===== config.mk =====
export PLATFORM = asap7
export DESIGN_NAME = bullet_pool
export DESIGN_NICKNAME = d
export VERILOG_FILES = /design/src/rtl/bullet_pool.sv
export SDC_FILE = /design/constraint.sdc
export NUM_CORES = 1
export LEC_CHECK = 0
export ABC_AREA = 1
export ABC_CLOCK_PERIOD_IN_PS = 625
export BUFFER_PORTS_ARGS = -buffer_cell BUFx2_ASAP7_75t_R
export CORE_UTILIZATION = 50
export CORNER = TC
export DETAILED_ROUTE_END_ITERATION = 16
export MAX_ROUTING_LAYER = M5
export PLACE_DENSITY = 0.66
export SLEW_MARGIN = 30
export SYNTH_ARGS = -nofsm -noshare
export SYNTH_HDL_FRONTEND = slang
export SYNTH_SLANG_ARGS = --single-unit

===== constraint.sdc =====
# times in ps, capacitances in fF
create_clock -name i_clk -period 625 [get_ports i_clk]
set_clock_uncertainty 10 [all_clocks]
set_input_delay 125 -clock i_clk [delete_from_list [all_inputs] [get_ports i_clk]]
set_output_delay 125 -clock i_clk [all_outputs]
set_load 1 [all_outputs]

===== src/rtl/bullet_pool.sv =====
// Multi-slot projectile manager: spawns bullets from the ship under a fire cooldown,
// moves them upward once per frame, retires them off-screen or on hit, and renders a pixel mask.
module bullet_pool #(
    parameter int N_BULLETS = 4,
    parameter int B_W       = 4,
    parameter int B_H       = 8,
    parameter int SPEED     = 4,
    parameter int COOLDOWN  = 8,
    parameter int COORD_W   = 12
) (
    input  logic                 i_clk,
    input  logic                 i_rst_n,
    input  logic                 i_ani_stb,
    input  logic                 i_animate,
    input  logic                 i_fire,
    input  logic [COORD_W-1:0]   i_ship_x,
    input  logic [COORD_W-1:0]   i_ship_y,
    input  logic [9:0]           i_x,
    input  logic [8:0]           i_y,
    input  logic                 i_hit_valid,
    input  logic [3:0]           i_hit_idx,
    output logic                 o_pixel,
    output logic [3:0]           o_pixel_idx,
    output logic [N_BULLETS-1:0] o_active,
    output logic [4:0]           o_count,
    output logic                 o_fire_ack
);

    localparam int WIDE  = COORD_W + 1;
    localparam int CNT_W = (COOLDOWN > 1) ? $clog2(COOLDOWN + 1) : 1;

    localparam logic [COORD_W-1:0] HALF_W  = COORD_W'(B_W / 2);
    localparam logic [COORD_W-1:0] SPEED_C = COORD_W'(SPEED);
    localparam logic [COORD_W-1:0] B_H_C   = COORD_W'(B_H);
    localparam logic [WIDE-1:0]    B_W_W   = WIDE'(B_W);
    localparam logic [WIDE-1:0]    B_H_W   = WIDE'(B_H);
    localparam logic [CNT_W-1:0]   CD_C    = CNT_W'(COOLDOWN);
    localparam logic [CNT_W-1:0]   CNT_ONE = CNT_W'(1);

    logic [N_BULLETS-1:0] active_q, active_d;
    logic [COORD_W-1:0]   x_q [N_BULLETS];
    logic [COORD_W-1:0]   x_d [N_BULLETS];
    logic [COORD_W-1:0]   y_q [N_BULLETS];
    logic [COORD_W-1:0]   y_d [N_BULLETS];
    logic [CNT_W-1:0]     cnt_q, cnt_d;
    logic [4:0]           count_q, count_d;
    logic                 fire_ack_q, fire_ack_d;
    logic                 pixel_q, pixel_d;
    logic [3:0]           pixel_idx_q, pixel_idx_d;

    logic                 tick;
    logic                 can_fire;
    logic                 spawned;
    logic [N_BULLETS-1:0] kill;
    logic [WIDE-1:0]      px, py;

    // Slot update: move/retire, then kills, then spawn into the lowest free non-killed slot.
    always_comb begin
        // NOTE: every variable gets a default before any branch, so no latches are inferred.
        tick     = i_ani_stb & i_animate;
        active_d = active_q;
        x_d      = x_q;
        y_d      = y_q;
        cnt_d    = cnt_q;
        kill     = '0;
        spawned  = 1'b0;
        count_d  = '0;
        can_fire = tick && i_fire && (cnt_q == '0) && (i_ship_y >= B_H_C);

        for (int i = 0; i < N_BULLETS; i++) begin
            if (tick && active_q[i]) begin
                if (y_q[i] >= SPEED_C) y_d[i] = y_q[i] - SPEED_C;
                else                   active_d[i] = 1'b0;
            end
            if (i_hit_valid && (i_hit_idx == 4'(i))) begin
                kill[i]     = 1'b1;
                active_d[i] = 1'b0;
            end
        end

        for (int i = 0; i < N_BULLETS; i++) begin
            if (can_fire && !spawned && !active_d[i] && !kill[i]) begin
                spawned     = 1'b1;
                active_d[i] = 1'b1;
                x_d[i]      = (i_ship_x < HALF_W) ? '0 : i_ship_x - HALF_W;
                y_d[i]      = i_ship_y - B_H_C;
            end
        end

        // The cooldown test above uses the pre-decrement count.
        if (spawned)                     cnt_d = CD_C;
        else if (tick && cnt_q != '0)    cnt_d = cnt_q - CNT_ONE;

        fire_ack_d = spawned;

        for (int i = 0; i < N_BULLETS; i++) begin
            count_d = count_d + 5'(active_d[i]);
        end
    end

    // Pixel mask: widened compares keep x1+B_W / y1+B_H from wrapping; lowest slot wins.
    always_comb begin
        px          = WIDE'(i_x);
        py          = WIDE'(i_y);
        pixel_d     = 1'b0;
        pixel_idx_d = '0;
        for (int i = N_BULLETS - 1; i >= 0; i--) begin
            if (active_q[i] &&
                ({1'b0, x_q[i]} <= px) && (px < {1'b0, x_q[i]} + B_W_W) &&
                ({1'b0, y_q[i]} <= py) && (py < {1'b0, y_q[i]} + B_H_W)) begin
                pixel_d     = 1'b1;
                pixel_idx_d = 4'(i);
            end
        end
    end

    // NOTE: sequential state uses non-blocking assignments so every flop samples pre-edge values.
    always_ff @(posedge i_clk or negedge i_rst_n) begin
        if (!i_rst_n) begin
            active_q    <= '0;
            // NOTE: the coordinate arrays are a handful of registers, so they are reset like any flop.
            for (int i = 0; i < N_BULLETS; i++) begin
                x_q[i] <= '0;
                y_q[i] <= '0;
            end
            cnt_q       <= '0;
            count_q     <= '0;
            fire_ack_q  <= 1'b0;
            pixel_q     <= 1'b0;
            pixel_idx_q <= '0;
        end else begin
            active_q    <= active_d;
            x_q         <= x_d;
            y_q         <= y_d;
            cnt_q       <= cnt_d;
            count_q     <= count_d;
            fire_ack_q  <= fire_ack_d;
            pixel_q     <= pixel_d;
            pixel_idx_q <= pixel_idx_d;
        end
    end

    assign o_active    = active_q;
    assign o_count     = count_q;
    assign o_fire_ack  = fire_ack_q;
    assign o_pixel     = pixel_q;
    assign o_pixel_idx = pixel_idx_q;

endmodule


; Word level (Yosys, flattened, before mapping)
; Cells that the tools add are included.
[word_totals]
input_bits = 53
elab_cells = 171
out_inout_bits = 15
reg_bits = 114
[classes]
bitwise = 1
reduce_logical = 66
eq_ne = 3
mux = 47
addsub = 18
magnitude_cmp = 22
[op_table]
columns = cell, count
row1 = two-way mux 12 bit, 13
row2 = adder 12 x 3 -> 13 bit (second input constant), 4
row3 = adder 12 x 4 -> 13 bit (second input constant), 4
row4 = < comparator 10 x 13 -> 1 bit, 4
row5 = < comparator 9 x 13 -> 1 bit, 4
row6 = greater-or-equal comparator 12 x 3 -> 1 bit (second input constant), 4
row7 = less-or-equal comparator 12 x 10 -> 1 bit, 4
row8 = less-or-equal comparator 12 x 9 -> 1 bit, 4
row9 = subtractor 12 x 3 -> 12 bit (second input constant), 4
row10 = logical AND 1 bit, 39
row11 = two-way mux 1 bit, 28
row12 = two-way mux 4 bit, 5
row13 = nonzero test 2 bit, 9
row14 = greater-or-equal comparator 12 x 4 -> 1 bit (second input constant), 1
row15 = < comparator 12 x 2 -> 1 bit (second input constant), 1
row16 = subtractor 12 x 2 -> 12 bit (second input constant), 1
row17 = subtractor 12 x 4 -> 12 bit (second input constant), 1
row18 = logical NOT 1 bit, 11
row19 = equality test 4 x 2 -> 1 bit (second input constant), 2
row20 = logical NOT 4 bit, 2
row21 = AND reduction 2 bit, 4
row22 = adder 3 x 1 -> 4 bit, 1
row23 = equality test 4 x 1 -> 1 bit (second input constant), 1
row24 = nonzero test 4 bit, 1
row25 = 5 further kinds, 5

; Logic depth before layout (Yosys ltp)
; Gate-level depths: netlist of run 1.
[logic_depth]
word_depth = 24
mapped_depth = 16
mapped_depth_nobuf = 14

; Worst setup path after synthesis of run 1
; Ideal clock, no wire load.
[synth_timing]
path_type = input-to-reg
from = in i_ship_y[6]
to = reg count_q[1] (netlist: o_count[1])
required_ps = 596.0
setup_ps = 19.0
stages = 14
path_buffers = 1
slack_ps = 76.5
arrival_time_ps = 519.6
path_cell_list = OR4x1 NOR2x1 AND2x2 NOR2x1 AND2x2 INVx1 OAI21x1 NOR3x1 BUFx6f AO21x1 FAx1 INVx1 NAND2x1 XOR2x2
[synth_via]
elab_chain_cells = 21
word_cells_on_any_way = 26
cone_classes = 3 x add/sub / 1 x order compare / 7 x mux / 15 x reduce/logical
[synth_lines]
columns = element, line
row1 = from (decl), 17  ; input logic [COORD_W-1:0] i_ship_y,
row2 = greater-or-equal comparator 12 x 4 -> 1 bit (*), 68  ; can_fire = tick && i_fire && (cnt_q == '0) && (i_ship_y >= B_H_C);
row3 = logical AND 1 bit (*), 68
row4 = logical AND 1 bit (2 in a row), 82  ; if (can_fire && !spawned && !active_d[i] && !kill[i]) begin
row5 = two-way mux 1 bit, 82
row6 = logical NOT 1 bit, 82
row7 = logical AND 1 bit (3 in a row), 82
row8 = two-way mux 1 bit, 82
row9 = logical NOT 1 bit, 82
row10 = logical AND 1 bit (3 in a row), 82
row11 = two-way mux 1 bit, 82
row12 = logical NOT 1 bit, 82
row13 = logical AND 1 bit (*) (3 in a row), 82
row14 = two-way mux 1 bit (*), 82
row15 = named net active_d[3], 40  ; logic [N_BULLETS-1:0] active_q, active_d;
row16 = adder 3 x 1 -> 4 bit (*), 97  ; count_d = count_d + 5'(active_d[i]);
row17 = named net count_d[1], 46  ; logic [4:0] count_q, count_d;
row18 = to (signal assigned), 136  ; count_q <= count_d;
row19 = to (decl), 46
; Mark *: on every way through the listed nets, which the timed path passes. The rest lies on a longest branch.
; A chain may end at the register's enable or synchronous reset.

; Final worst setup path of run 1
[layout_timing]
from = reg y_q[39] (netlist bit)
to = reg count_q[1] (netlist: o_count[1])
[layout_via]
word_cells_on_any_way = 29
cone_classes = 3 x add/sub / 1 x order compare / 10 x mux / 15 x reduce/logical
[layout_rtl]
columns = element, line
row1 = from (decl), 43  ; logic [COORD_W-1:0] y_q [N_BULLETS];
row2 = from (signal assigned), 134  ; y_q <= y_d;
row3 = greater-or-equal comparator 12 x 3 -> 1 bit, 72  ; if (y_q[i] >= SPEED_C) y_d[i] = y_q[i] - SPEED_C;
row4 = two-way mux 1 bit, 72
row5 = two-way mux 1 bit, 71  ; if (tick && active_q[i]) begin
row6 = two-way mux 1 bit, 75  ; if (i_hit_valid && (i_hit_idx == 4'(i))) begin
row7 = logical NOT 1 bit, 82
row8 = logical AND 1 bit (2 in a row), 82
row9 = two-way mux 1 bit, 82
row10 = logical NOT 1 bit, 82
row11 = logical AND 1 bit (3 in a row), 82
row12 = two-way mux 1 bit, 82
row13 = named net active_d[1], 40
row14 = adder 1 x 1 -> 2 bit, 97
row15 = adder 2 x 1 -> 3 bit, 97
row16 = adder 3 x 1 -> 4 bit, 97
row17 = named net count_d[1], 46
; The timed path passes the listed nets, and every way through them passes these cells.

==> impl_metrics.json, run 1 <==
{
  "fillCellCount": 1835,
  "powerDensity_mw_per_mm2": 8650,
  "cap_violations": 0,
  "synth_cells": 1383,
  "slew_headroom": 0.564,
  "r2r_cells": 13,
  "timing_worst_slew_pin_value_ps": 140,
  "drt-m2-wl_um": 1450,
  "area_growth_pct": 7.20,
  "io_pins": 68,
  "setup-tns-final_ps": 0,
  "crit_start": "y_q[39]$_DFFE_PN0P_",
  "min_period_ps": 510,
  "min_path_type": "in -> async",
  "clock_latency_ps": 71,
  "cp.arrival_ps": 554,
  "final_antenna_net_count": 0,
  "cts_num_sinks": 111,
  "gp_congestion": 0.633,
  "end_kind": "flip-flop",
  "cts_buffer_depth": 2,
  "grtUsageTotal": 0.131,
  "drtIter0Drc": 194,
  "fin_area_um2": 176,
  "postCtsHoldBufs": 0,
  "h-tree-depth": 3,
  "r2r_slack_ps": 115,
  "place_area_um2": 173,
  "routed_wl_um": 3300,
  "synth_top_flop_cell": "DFFASRHQNx1",
  "antenna_cells": 0,
  "clk_pin_slew_worst_paths_ps": 34,
  "dp_hpwl_um": 2730,
  "drive_gt1_frac": 0.206,
  "vdd_ir_drop_max_mv": 2.26,
  "clock.fmax_mhz": 1960,
  "drc": 0,
  "ys_async_sr_fraction": 1.00,
  "design.die.area_um2": 405,
  "cts_buffers": 9,
  "setup_ws_ps": 115,
  "grt_start_max_net_pins": 61,
  "run_status": "finished, final reports clean",
  "rsz0062_at_grt": "no",
  "drt_pass1_iterations": 4,
  "synth-seq-area-share": 0.256,
  "post_cts_resize_count": 0,
  "vias": 11600,
  "r2r-end": "o_count[1]$_DFF_PN0_",
  "synth_cell_types": 40,
  "routed-wl-m4_um": 274,
  "p_leak_nw": 122,
  "setup_violations": 0,
  "avgViaCountPerCell": 7.00,
  "syn_area_um2": 164,
  "cp.required_ps": 669,
  "path_class": "reg -> reg",
  "dp_slack_ps": 69.4,
  "drv_slew": 0,
  "period_share": 0.817,
  "design_power_total_w": 0.00152,
  "grt_pass1_vias": 10600,
  "cp_max_fo": 20,
  "synth.ff_latch_count": 111,
  "yosys_warnings": 1,
  "wl_per_cell_um": 1.99,
  "rows": 66,
  "cts_root_buf": "BUFx4",
  "port_buffers": 63,
  "hold_viol": 0,
  "coreArea_um2": 322,
  "startpoint_type": "flip-flop",
  "finalNetCount": 1571,
  "syn_avg_cell_area_um2": 0.119,
  "cts_setup_buffers": 0,
  "rr_startpoint": "y_q[39]$_DFFE_PN0P_",
  "die_w_um": 20.1,
  "grt-ovfl-total": 0,
  "cts_tree": "built",
  "dr_wl_m3_um": 1530,
  "start_util": 0.510,
  "whs_ps": 32.9,
  "die_h_um": 20.1,
  "crit_end": "o_count[1]$_DFF_PN0_",
  "grt_pass1_wl_um": 5280
}
## through the flow
stage / util / std cells
4_1_cts: 0.545 / 1652
2_1_floorplan: - / 1496
5_1_grt: 0.547 / 1654
3_5_place_dp: 0.538 / 1636
3_3_place_gp: 0.538 / 1636
6_report: 0.547 / 1654
## cell type report
| cell class | instances | area, um^2 | share of cell area |
|---|---|---|---|
| timing repair buffer | 73 | 6.12 | 0.0348 |
| tap | 132 | 3.85 | 0.0218 |
| clock buffer | 10 | 1.09 | 0.00621 |
| tie | 115 | 5.03 | 0.0286 |
| clock inverter | 6 | 1.05 | 0.00596 |
| sequential | 111 | 42.1 | 0.239 |
| multi-input combinational | 1029 | 109 | 0.619 |
| inverter | 178 | 7.87 | 0.0447 |
## cells in the mapped netlist (2+ instances only)
| master | instances | area (um^2) |
|---|---|---|
| MAJx2 | 8 | 1.05 |
| INVx1 | 172 | 7.52 |
| AND2x2 | 62 | 5.42 |
| NOR3x1 | 12 | 1.92 |
| BUFx4f | 2 | 0.233 |
| INVx2 | 6 | 0.350 |
| XNOR2x2 | 20 | 3.21 |
| AOI21x1 | 109 | 12.7 |
| DFFASRHQNx1 | 111 | 42.1 |
| AO22x1 | 5 | 0.656 |
| OR3x1 | 20 | 1.75 |
| AOI22x1 | 8 | 1.17 |
| AO221x1 | 3 | 0.437 |
| AND4x1 | 9 | 0.919 |
| BUFx3 | 12 | 1.05 |
| XOR2x2 | 69 | 11.1 |
| BUFx6f | 5 | 0.729 |
| OAI22x1 | 7 | 1.02 |
| BUFx2 | 44 | 3.21 |
| OAI21x1 | 101 | 11.8 |
| OA21x2 | 41 | 4.18 |
| NAND2x1 | 204 | 17.8 |
| NOR2x1 | 200 | 17.5 |
| OR2x2 | 10 | 0.875 |
| AO21x1 | 63 | 5.51 |
| OR5x1 | 2 | 0.233 |
| OR4x1 | 6 | 0.612 |
| OA211x2 | 4 | 0.467 |
| AND3x1 | 24 | 2.10 |
| NAND3x1 | 31 | 4.97 |
| AND5x1 | 4 | 0.467 |
## cells in the final DEF, fill, tap and decap left out, drive strengths merged, types with 41 or more instances in the layout
cell type	instances
OA21	41
OAI21	101
NAND2	205
XOR2	69
INV	182
TIEHI	111
NOR2	201
AND2	63
BUF	83
DFFASRHQN	111
AO21	63
AOI21	109
## kinds of logic after synthesis
kind of cell / after synthesis / share of synthesized area
DFF: 111 / 0.256
other: 2 / 0.000532
buffers and inverters: 241 / 0.0797
adders and majority gates: 9 / 0.00763
xor gates and xnor gates: 89 / 0.0869
and+or+nand+nor: 589 / 0.337
AOI/OAI and AO/OA: 342 / 0.232
## state kept, by name, indices dropped and copies added (netlist names)
signal	flops
o_fire_ack	1
cnt_q	4
y_q	48
o_active	4
o_count	3
x_q	48
o_pixel_idx	2
o_pixel	1
## routing by layer
metal / track usage / vias up / share of wire
M6: - / 0 / 0
M7: - / - / 0
M5: 0.0155 / 0 / 0.012
M2: 0.271 / 6400 / 0.44
M3: 0.191 / 559 / 0.46
M1: - / 4577 / -
M4: 0.0141 / 40 / 0.083
## where the power goes
part	switching, W	total [W]	leakage [nW]	internal (W)
sequential	0.000140	0.000474	19.3	0.000334
clock	0.0000793	0.000117	2.09	0.0000379
combinational	0.000492	0.000933	100	0.000440
total	0.000712	0.00152	122	0.000812
## worst min-delay path by stage
stage	startpoint	to	slack, ps	cells after the start
floorplan	y_q[46]$_DFFE_PN0P_	y_q[46]$_DFFE_PN0P_	48	1
global placement	y_q[46]$_DFFE_PN0P_	y_q[46]$_DFFE_PN0P_	50	1
detailed placement	y_q[46]$_DFFE_PN0P_	y_q[46]$_DFFE_PN0P_	50	1
CTS	y_q[46]$_DFFE_PN0P_	y_q[46]$_DFFE_PN0P_	48	1
global route	i_rst_n	y_q[38]$_DFFE_PN0P_	27	1
finish	i_rst_n	y_q[38]$_DFFE_PN0P_	33	1
## critical path, cell delays in order, from the launching register on
cell and delay [ps]:
DFFASRHQNx1 105, AND2x4 33, AND3x2 36, NAND2x2 14, NOR2x1 21, NAND2x1 17
NOR2x1 19, OAI21x1 17, BUFx3 41, AO22x1 46, FAx1 59, INVx1 20
NAND2x1 16, XOR2x2 36
No activity file was read; power rests on OpenSTA's default activity.
==> run 2, diff against run 1 <==
--- a/config.mk
+++ b/config.mk
@@ -5,14 +5,14 @@
 export SDC_FILE = /design/constraint.sdc
 export NUM_CORES = 1
 export LEC_CHECK = 0
-export ABC_AREA = 1
-export ABC_CLOCK_PERIOD_IN_PS = 625
+export ABC_AREA = 0
+export ABC_CLOCK_PERIOD_IN_PS = 495
 export BUFFER_PORTS_ARGS = -buffer_cell BUFx2_ASAP7_75t_R
 export CORE_UTILIZATION = 50
 export CORNER = TC
 export DETAILED_ROUTE_END_ITERATION = 16
 export MAX_ROUTING_LAYER = M5
-export PLACE_DENSITY = 0.66
+export PLACE_DENSITY = 0.67
 export SLEW_MARGIN = 30
 export SYNTH_ARGS = -nofsm -noshare
 export SYNTH_HDL_FRONTEND = slang
==> constraint.sdc (replaced) <==
# times in ps, capacitances in fF
create_clock -name i_clk -period 495 [get_ports i_clk]
set_clock_uncertainty 10 [all_clocks]
set_input_delay 99 -clock i_clk [delete_from_list [all_inputs] [get_ports i_clk]]
set_output_delay 99 -clock i_clk [all_outputs]
set_load 1 [all_outputs]
==> impl_metrics.json, run 2 <==
{
  "pwr-share-seq": 0.314,
  "fin_util": 0.562,
  "place_area_um2": 157,
  "synth_cells": 1131,
  "finalNetCount": 1352,
  "cts_buffers": 9,
  "wl_per_cell_um": 2.23,
  "clock_latency_ps": 72,
  "port_buffers": 63,
  "synth_top_flop_cell": "DFFASRHQNx1",
  "grt_pass1_wl_um": 4950,
  "p_leak_nw": 120,
  "cts_num_sinks": 111,
  "comb_power_share": 0.606,
  "grt-ovfl-total": 0,
  "swShare": 0.390,
  "final_common_cell": "AO21x1",
  "min_path_type": "in -> async",
  "drc": 0,
  "synth_cell_types": 49,
  "drt_pass1_iterations": 4,
  "vias": 11100,
  "power.switching_w": 0.000724,
  "period_share": 0.960,
  "io_pins": 68,
  "vdd_ir_drop_max_mv": 3.27,
  "reg_top3": "x_q (48), y_q (48)",
  "yosys.cell_count.top_type": "AO21x1",
  "synth_common_cells": "AO21x1, DFFASRHQNx1, INVx1, OA21x2, BUFx2",
  "cp.arrival_ps": 522,
  "intPower_w": 0.00113,
  "clock.fmax_mhz": 2100,
  "setup-tns-final_ps": 0,
  "clk_pin_slew_worst_paths_ps": 35,
  "cts_root_buf": "BUFx4",
  "final_antenna_net_count": 0,
  "rows": 62,
  "drtIter0Drc": 328,
  "drive_gt1_frac": 0.411,
  "grt_start_max_net_pins": 112,
  "die_h_um": 19.0,
  "antenna_cells": 0,
  "die_w_um": 19.0,
  "drv_slew": 0,
  "yosysTopAreaCellShare": 0.291,
  "synth.ff_latch_count": 111,
  "cp.required_ps": 542,
  "worst_path_max_delay_cell": "DFFASRHQNx1",
  "cap_violations": 0,
  "powerDensity_mw_per_mm2": 11600,
  "p_clk_frac": 0.081,
  "grt_pass1_vias": 9649,
  "dp_hpwl_um": 2400,
  "synth_top_cell_by_area": "DFFASRHQNx1",
  "h-tree-depth": 3,
  "avgViaCountPerCell": 7.80,
  "area_growth_pct": 10.5,
  "cts_setup_buffers": 0,
  "slew_headroom": 0.499,
  "hold_viol": 0,
  "setup_violations": 0,
  "max_stage_delay_ps": 66,
  "gp_congestion": 0.656,
  "min_period_ps": 475,
  "start_util": 0.509,
  "end_kind": "flip-flop",
  "cts_tree": "built",
  "cp_max_fo": 5,
  "synthTopCellsByArea": "DFFASRHQNx1, AO21x1, XNOR2x2",
  "cts_buffer_depth": 2,
  "worst_path_most_repeated_cell": "AND3x1",
  "routed_wl_um": 3180,
  "timing_worst_slew_pin_value_ps": 160,
  "fin_area_um2": 160,
  "ys_async_sr_fraction": 1.00,
  "syn_avg_cell_area_um2": 0.128,
  "coreArea_um2": 284,
  "rsz0062_at_grt": "no",
  "design.die.area_um2": 361,
  "startpoint_type": "flip-flop",
  "path_class": "reg -> reg",
  "syn_area_um2": 144,
  "run_status": "finished, final reports clean",
  "post_cts_resize_count": 0,
  "cp_cell_sequence": "AND2x2 > AND4x1 > AND3x1 > AND3x1 > OA211x2 > NOR2x1 > AND3x4 > AO21x1 > FAx1 > BUFx3 > OR3x1 > INVx1",
  "synth-seq-area-share": 0.291,
  "postCtsHoldBufs": 0,
  "grtUsageTotal": 0.138,
  "layout_common_cells": "AO21x1, DFFASRHQNx1, TIEHIx1",
  "yosys_warnings": 1
}
## run 2: cell count changes after synthesis, moves of 40 or more
cell | before | now
XOR2x2 | 69 | 29
OAI21x1 | 101 | 19
NAND2x1 | 204 | 51
OA21x2 | 41 | 83
INVx1 | 172 | 88
AOI21x1 | 109 | 13
NOR2x1 | 200 | 56
AO21x1 | 63 | 116
## run 2: worst max-delay path: cells and delay by family (launching register included)
family,cells,cell delay (ps)
AO/OA/AOI/OAI,2,62
adder cells (fa/ha/maj),1,56
buffers and inverters,2,37
flip-flops,1,66
AND/OR/NAND/NOR,7,228
## run 2: power groups by stage
stage               clock network [W]  logic, W  registers (W)
CTS                          0.000151   0.00112       0.000580
global route                 0.000158   0.00117       0.000592
global placement                    0   0.00111       0.000589
detailed placement                  0   0.00111       0.000589
floorplan                           0   0.00102       0.000543
finish                       0.000150   0.00112       0.000582
## run 2: final timing paths
check / startpoint / end / slack [ps] / cells past startpoint
min in group i_clk: i_ship_y[0] / y_q[0]$_DFFE_PN0P_ / 39 / 2
worst max register to register: y_q[15]$_DFFE_PN0P_ / o_count[2]$_DFF_PN0_ / 20 / 12
worst min register to register: y_q[21]$_DFFE_PN0P_ / y_q[21]$_DFFE_PN0P_ / 54 / 1
max in group asynchronous: i_rst_n / y_q[25]$_DFFE_PN0P_ / 328 / 4
worst min-delay path: i_rst_n / x_q[16]$_DFFE_PN0P_ / 17 / 2
worst max-delay path: y_q[15]$_DFFE_PN0P_ / o_count[2]$_DFF_PN0_ / 20 / 12
## run 2: metal layers
| metal | track usage | routed length (um) | share of wire |
|---|---|---|---|
| M2 | 0.287 | 1360 | 0.43 |
| M5 | 0.0182 | 50 | 0.016 |
| M6 | - | 0 | 0 |
| M7 | - | 0 | 0 |
| M4 | 0.0162 | 300 | 0.094 |
| M3 | 0.197 | 1470 | 0.46 |
## run 2: cells by family (layout without fill, tap and decap cells)
family,count (synthesis),after routing,share of synthesized area
and+or+nand+nor,358,358,0.229
AOI/OAI and AO/OA,364,364,0.280
buffers and inverters,178,237,0.0745
adders and majority gates,33,33,0.0305
xor gates and xnor gates,85,85,0.0943
other,2,115,0.000605
DFF,111,111,0.291
## run 2: through the flow
| stage | total power (W) | cells | hold WS [ps] | setup slack (ps) |
|---|---|---|---|---|
| floorplan | 0.00156 | 1244 | 52.0 | -54.8 |
| global placement | 0.00170 | 1409 | 54.5 | -13.7 |
| detailed placement | 0.00170 | 1409 | 55.7 | -19.5 |
| CTS | 0.00185 | 1425 | 37.2 | 19.3 |
| global route | 0.00192 | 1427 | 11.7 | 5.36 |
| finish | 0.00186 | 1427 | 17.0 | 19.8 |
## run 2: final cells by class
class,instances,area [um^2]
clock buffer,10,1.12
multi-input combinational,840,91.7
inverter,89,3.91
sequential,111,42.1
tap,124,3.62
tie,115,5.03
fill,1602,124
clock inverter,6,0.627
timing repair buffer,132,11.6
==> run 3, diff against run 2 <==
--- a/config.mk
+++ b/config.mk
@@ -6,7 +6,7 @@
 export NUM_CORES = 1
 export LEC_CHECK = 0
 export ABC_AREA = 0
-export ABC_CLOCK_PERIOD_IN_PS = 495
+export ABC_CLOCK_PERIOD_IN_PS = 440
 export BUFFER_PORTS_ARGS = -buffer_cell BUFx2_ASAP7_75t_R
 export CORE_UTILIZATION = 50
 export CORNER = TC
==> constraint.sdc (replaced) <==
# times in ps, capacitances in fF
create_clock -name i_clk -period 440 [get_ports i_clk]
set_clock_uncertainty 10 [all_clocks]
set_input_delay 88 -clock i_clk [delete_from_list [all_inputs] [get_ports i_clk]]
set_output_delay 88 -clock i_clk [all_outputs]
set_load 1 [all_outputs]
==> impl_metrics.json, run 3 (same netlist as run 2, synthesis figures left out) <==
{
  "run_status": "finished, final reports clean",
  "drive_gt1_frac": 0.440,
  "min_period_ps": 430,
  "cap_violations": 0,
  "intPower_w": 0.00133,
  "design.die.area_um2": 361,
  "finalNetCount": 1413,
  "crit_buf_inv": 2,
  "dr_wl_m3_um": 1510,
  "pwr-share-seq": 0.289,
  "coreArea_um2": 284,
  "worst_path_max_delay_cell": "DFFASRHQNx1",
  "drtIter0Drc": 273,
  "drt-m2-wl_um": 1410,
  "cp_max_fo": 3,
  "clk_pin_slew_worst_paths_ps": 32,
  "p_leak_nw": 127,
  "dp_hpwl_um": 2540,
  "reg_top3": "x_q (48), y_q (48)",
  "min_path_type": "in -> async",
  "die_w_um": 19.0,
  "worst_path_most_repeated_cell": "AND3x1",
  "final_common_cell": "BUFx3",
  "startpoint_type": "flip-flop",
  "drt_pass1_iterations": 4,
  "cp.arrival_ps": 475,
  "routed-wl-m4_um": 301,
  "clock.fmax_mhz": 2320,
  "critical_path.top_delay_family": "simple AND/OR/NAND/NOR gates",
  "final_antenna_net_count": 0,
  "max_stage_delay_ps": 63,
  "period_share": 0.978,
  "cts_root_buf": "BUFx4",
  "fin_area_um2": 165,
  "io_pins": 68,
  "cts_tree": "built",
  "cts_buffer_depth": 2,
  "drv_slew": 0,
  "fin_util": 0.580,
  "setup_violations": 0,
  "powerDensity_mw_per_mm2": 13100,
  "grt_pass1_wl_um": 5080,
  "fillCellCount": 1601,
  "grtUsageTotal": 0.143,
  "hold_viol": 0,
  "vdd_ir_drop_max_mv": 3.98,
  "avgViaCountPerCell": 7.64,
  "rows": 62,
  "top_layer_used": "M5",
  "cts_num_sinks": 111,
  "vias": 11400,
  "p_clk_frac": 0.078,
  "port_buffers": 63,
  "grt_pass1_vias": 9824,
  "routed_wl_um": 3280,
  "drc": 0,
  "gp_congestion": 0.663,
  "h-tree-depth": 3,
  "wl_per_cell_um": 2.20,
  "cp_cell_sequence": "AND2x2 > AND4x1 > AND3x1 > AND3x1 > OA211x2 > NOR2x1 > AND3x4 > AO21x2 > FAx1 > BUFx3 > OR3x1 > INVx1",
  "comb_power_share": 0.633,
  "path_class": "reg -> reg",
  "timing_worst_slew_pin_value_ps": 153,
  "swShare": 0.383,
  "whs_ps": 10.1,
  "clock_latency_ps": 71,
  "grt-ovfl-total": 0,
  "area_growth_pct": 13.9,
  "place_area_um2": 162,
  "slew_headroom": 0.522,
  "start_util": 0.509,
  "setup-tns-final_ps": 0,
  "power.switching_w": 0.000825,
  "cp.required_ps": 485,
  "antenna_cells": 0,
  "end_kind": "flip-flop",
  "layout_common_cells": "BUFx3, AO21x1, DFFASRHQNx1, TIEHIx1, INVx1",
  "cts_buffers": 9,
  "grt_start_max_net_pins": 79,
  "die_h_um": 19.0
}
-- run 3: final timing paths --
check	from	endpoint	slack, ps	cells past startpoint
hold reg to reg	y_q[21]$_DFFE_PN0P_	y_q[21]$_DFFE_PN0P_	54	1
max in group asynchronous	i_rst_n	y_q[29]$_DFFE_PN0P_	288	2
hold / removal	i_rst_n	x_q[17]$_DFFE_PN0P_	10	1
setup reg to reg	y_q[14]$_DFFE_PN0P_	o_count[2]$_DFF_PN0_	10	12
setup / recovery	y_q[14]$_DFFE_PN0P_	o_count[2]$_DFF_PN0_	10	12
min in group i_clk	i_ship_y[0]	y_q[0]$_DFFE_PN0P_	31	2
-- run 3: timing repair --
item                                    in CTS  in global routing
endpoints found under the setup margin       2                  4
hold buffers                                 0                  0
setup buffers                                0                  2
pin swaps                                    1                  3
gates resized for setup                      0                  4
-- run 3: final cells by class --
type | instances | area [um^2] | area share
clock buffers | 13 | 1.44 | 0.00877
clock inverters | 3 | 0.306 | 0.00186
inverters | 89 | 3.91 | 0.0237
multi-input cells | 840 | 91.9 | 0.558
flip-flops and latches | 111 | 42.1 | 0.256
well taps | 124 | 3.62 | 0.0220
tie cells | 115 | 5.03 | 0.0306
repair buffers | 193 | 16.3 | 0.0990
-- run 3: per-layer routing --
metal  track usage  up-vias
M7               -        -
M6               -        0
M5          0.0201        0
M4          0.0155       50
M3           0.206      687
M2           0.294     6324
M1               -     4314
-- run 3: power by group through the flow --
| stage | clock, W | sequential [W] | combinational, W |
|---|---|---|---|
| after global routing | 0.000178 | 0.000631 | 0.00142 |
| after floorplan | 0 | 0.000611 | 0.00114 |
| after global placement | 0 | 0.000627 | 0.00134 |
| final | 0.000168 | 0.000621 | 0.00136 |
| after CTS | 0.000170 | 0.000618 | 0.00135 |
| after detailed placement | 0 | 0.000628 | 0.00135 |
-- run 3: per-stage QoR --
step	worst slack, ps	std cells	power [W]
2_1_floorplan	-98.8	1244	0.00175
3_3_place_gp	-57.5	1470	0.00197
3_5_place_dp	-59.6	1470	0.00198
4_1_cts	0.0183	1486	0.00214
5_1_grt	-0.0240	1488	0.00223
6_report	9.76	1488	0.00215
-- run 3: worst reg2reg max path, stage delays in order, from the launching register on --
cell and delay, ps:
DFFASRHQNx1 63, AND2x2 26, AND4x1 36, AND3x1 32
AND3x1 31, OA211x2 31, NOR2x1 12, AND3x4 29
AO21x2 29, FAx1 48, BUFx3 26, OR3x1 32
INVx1 10
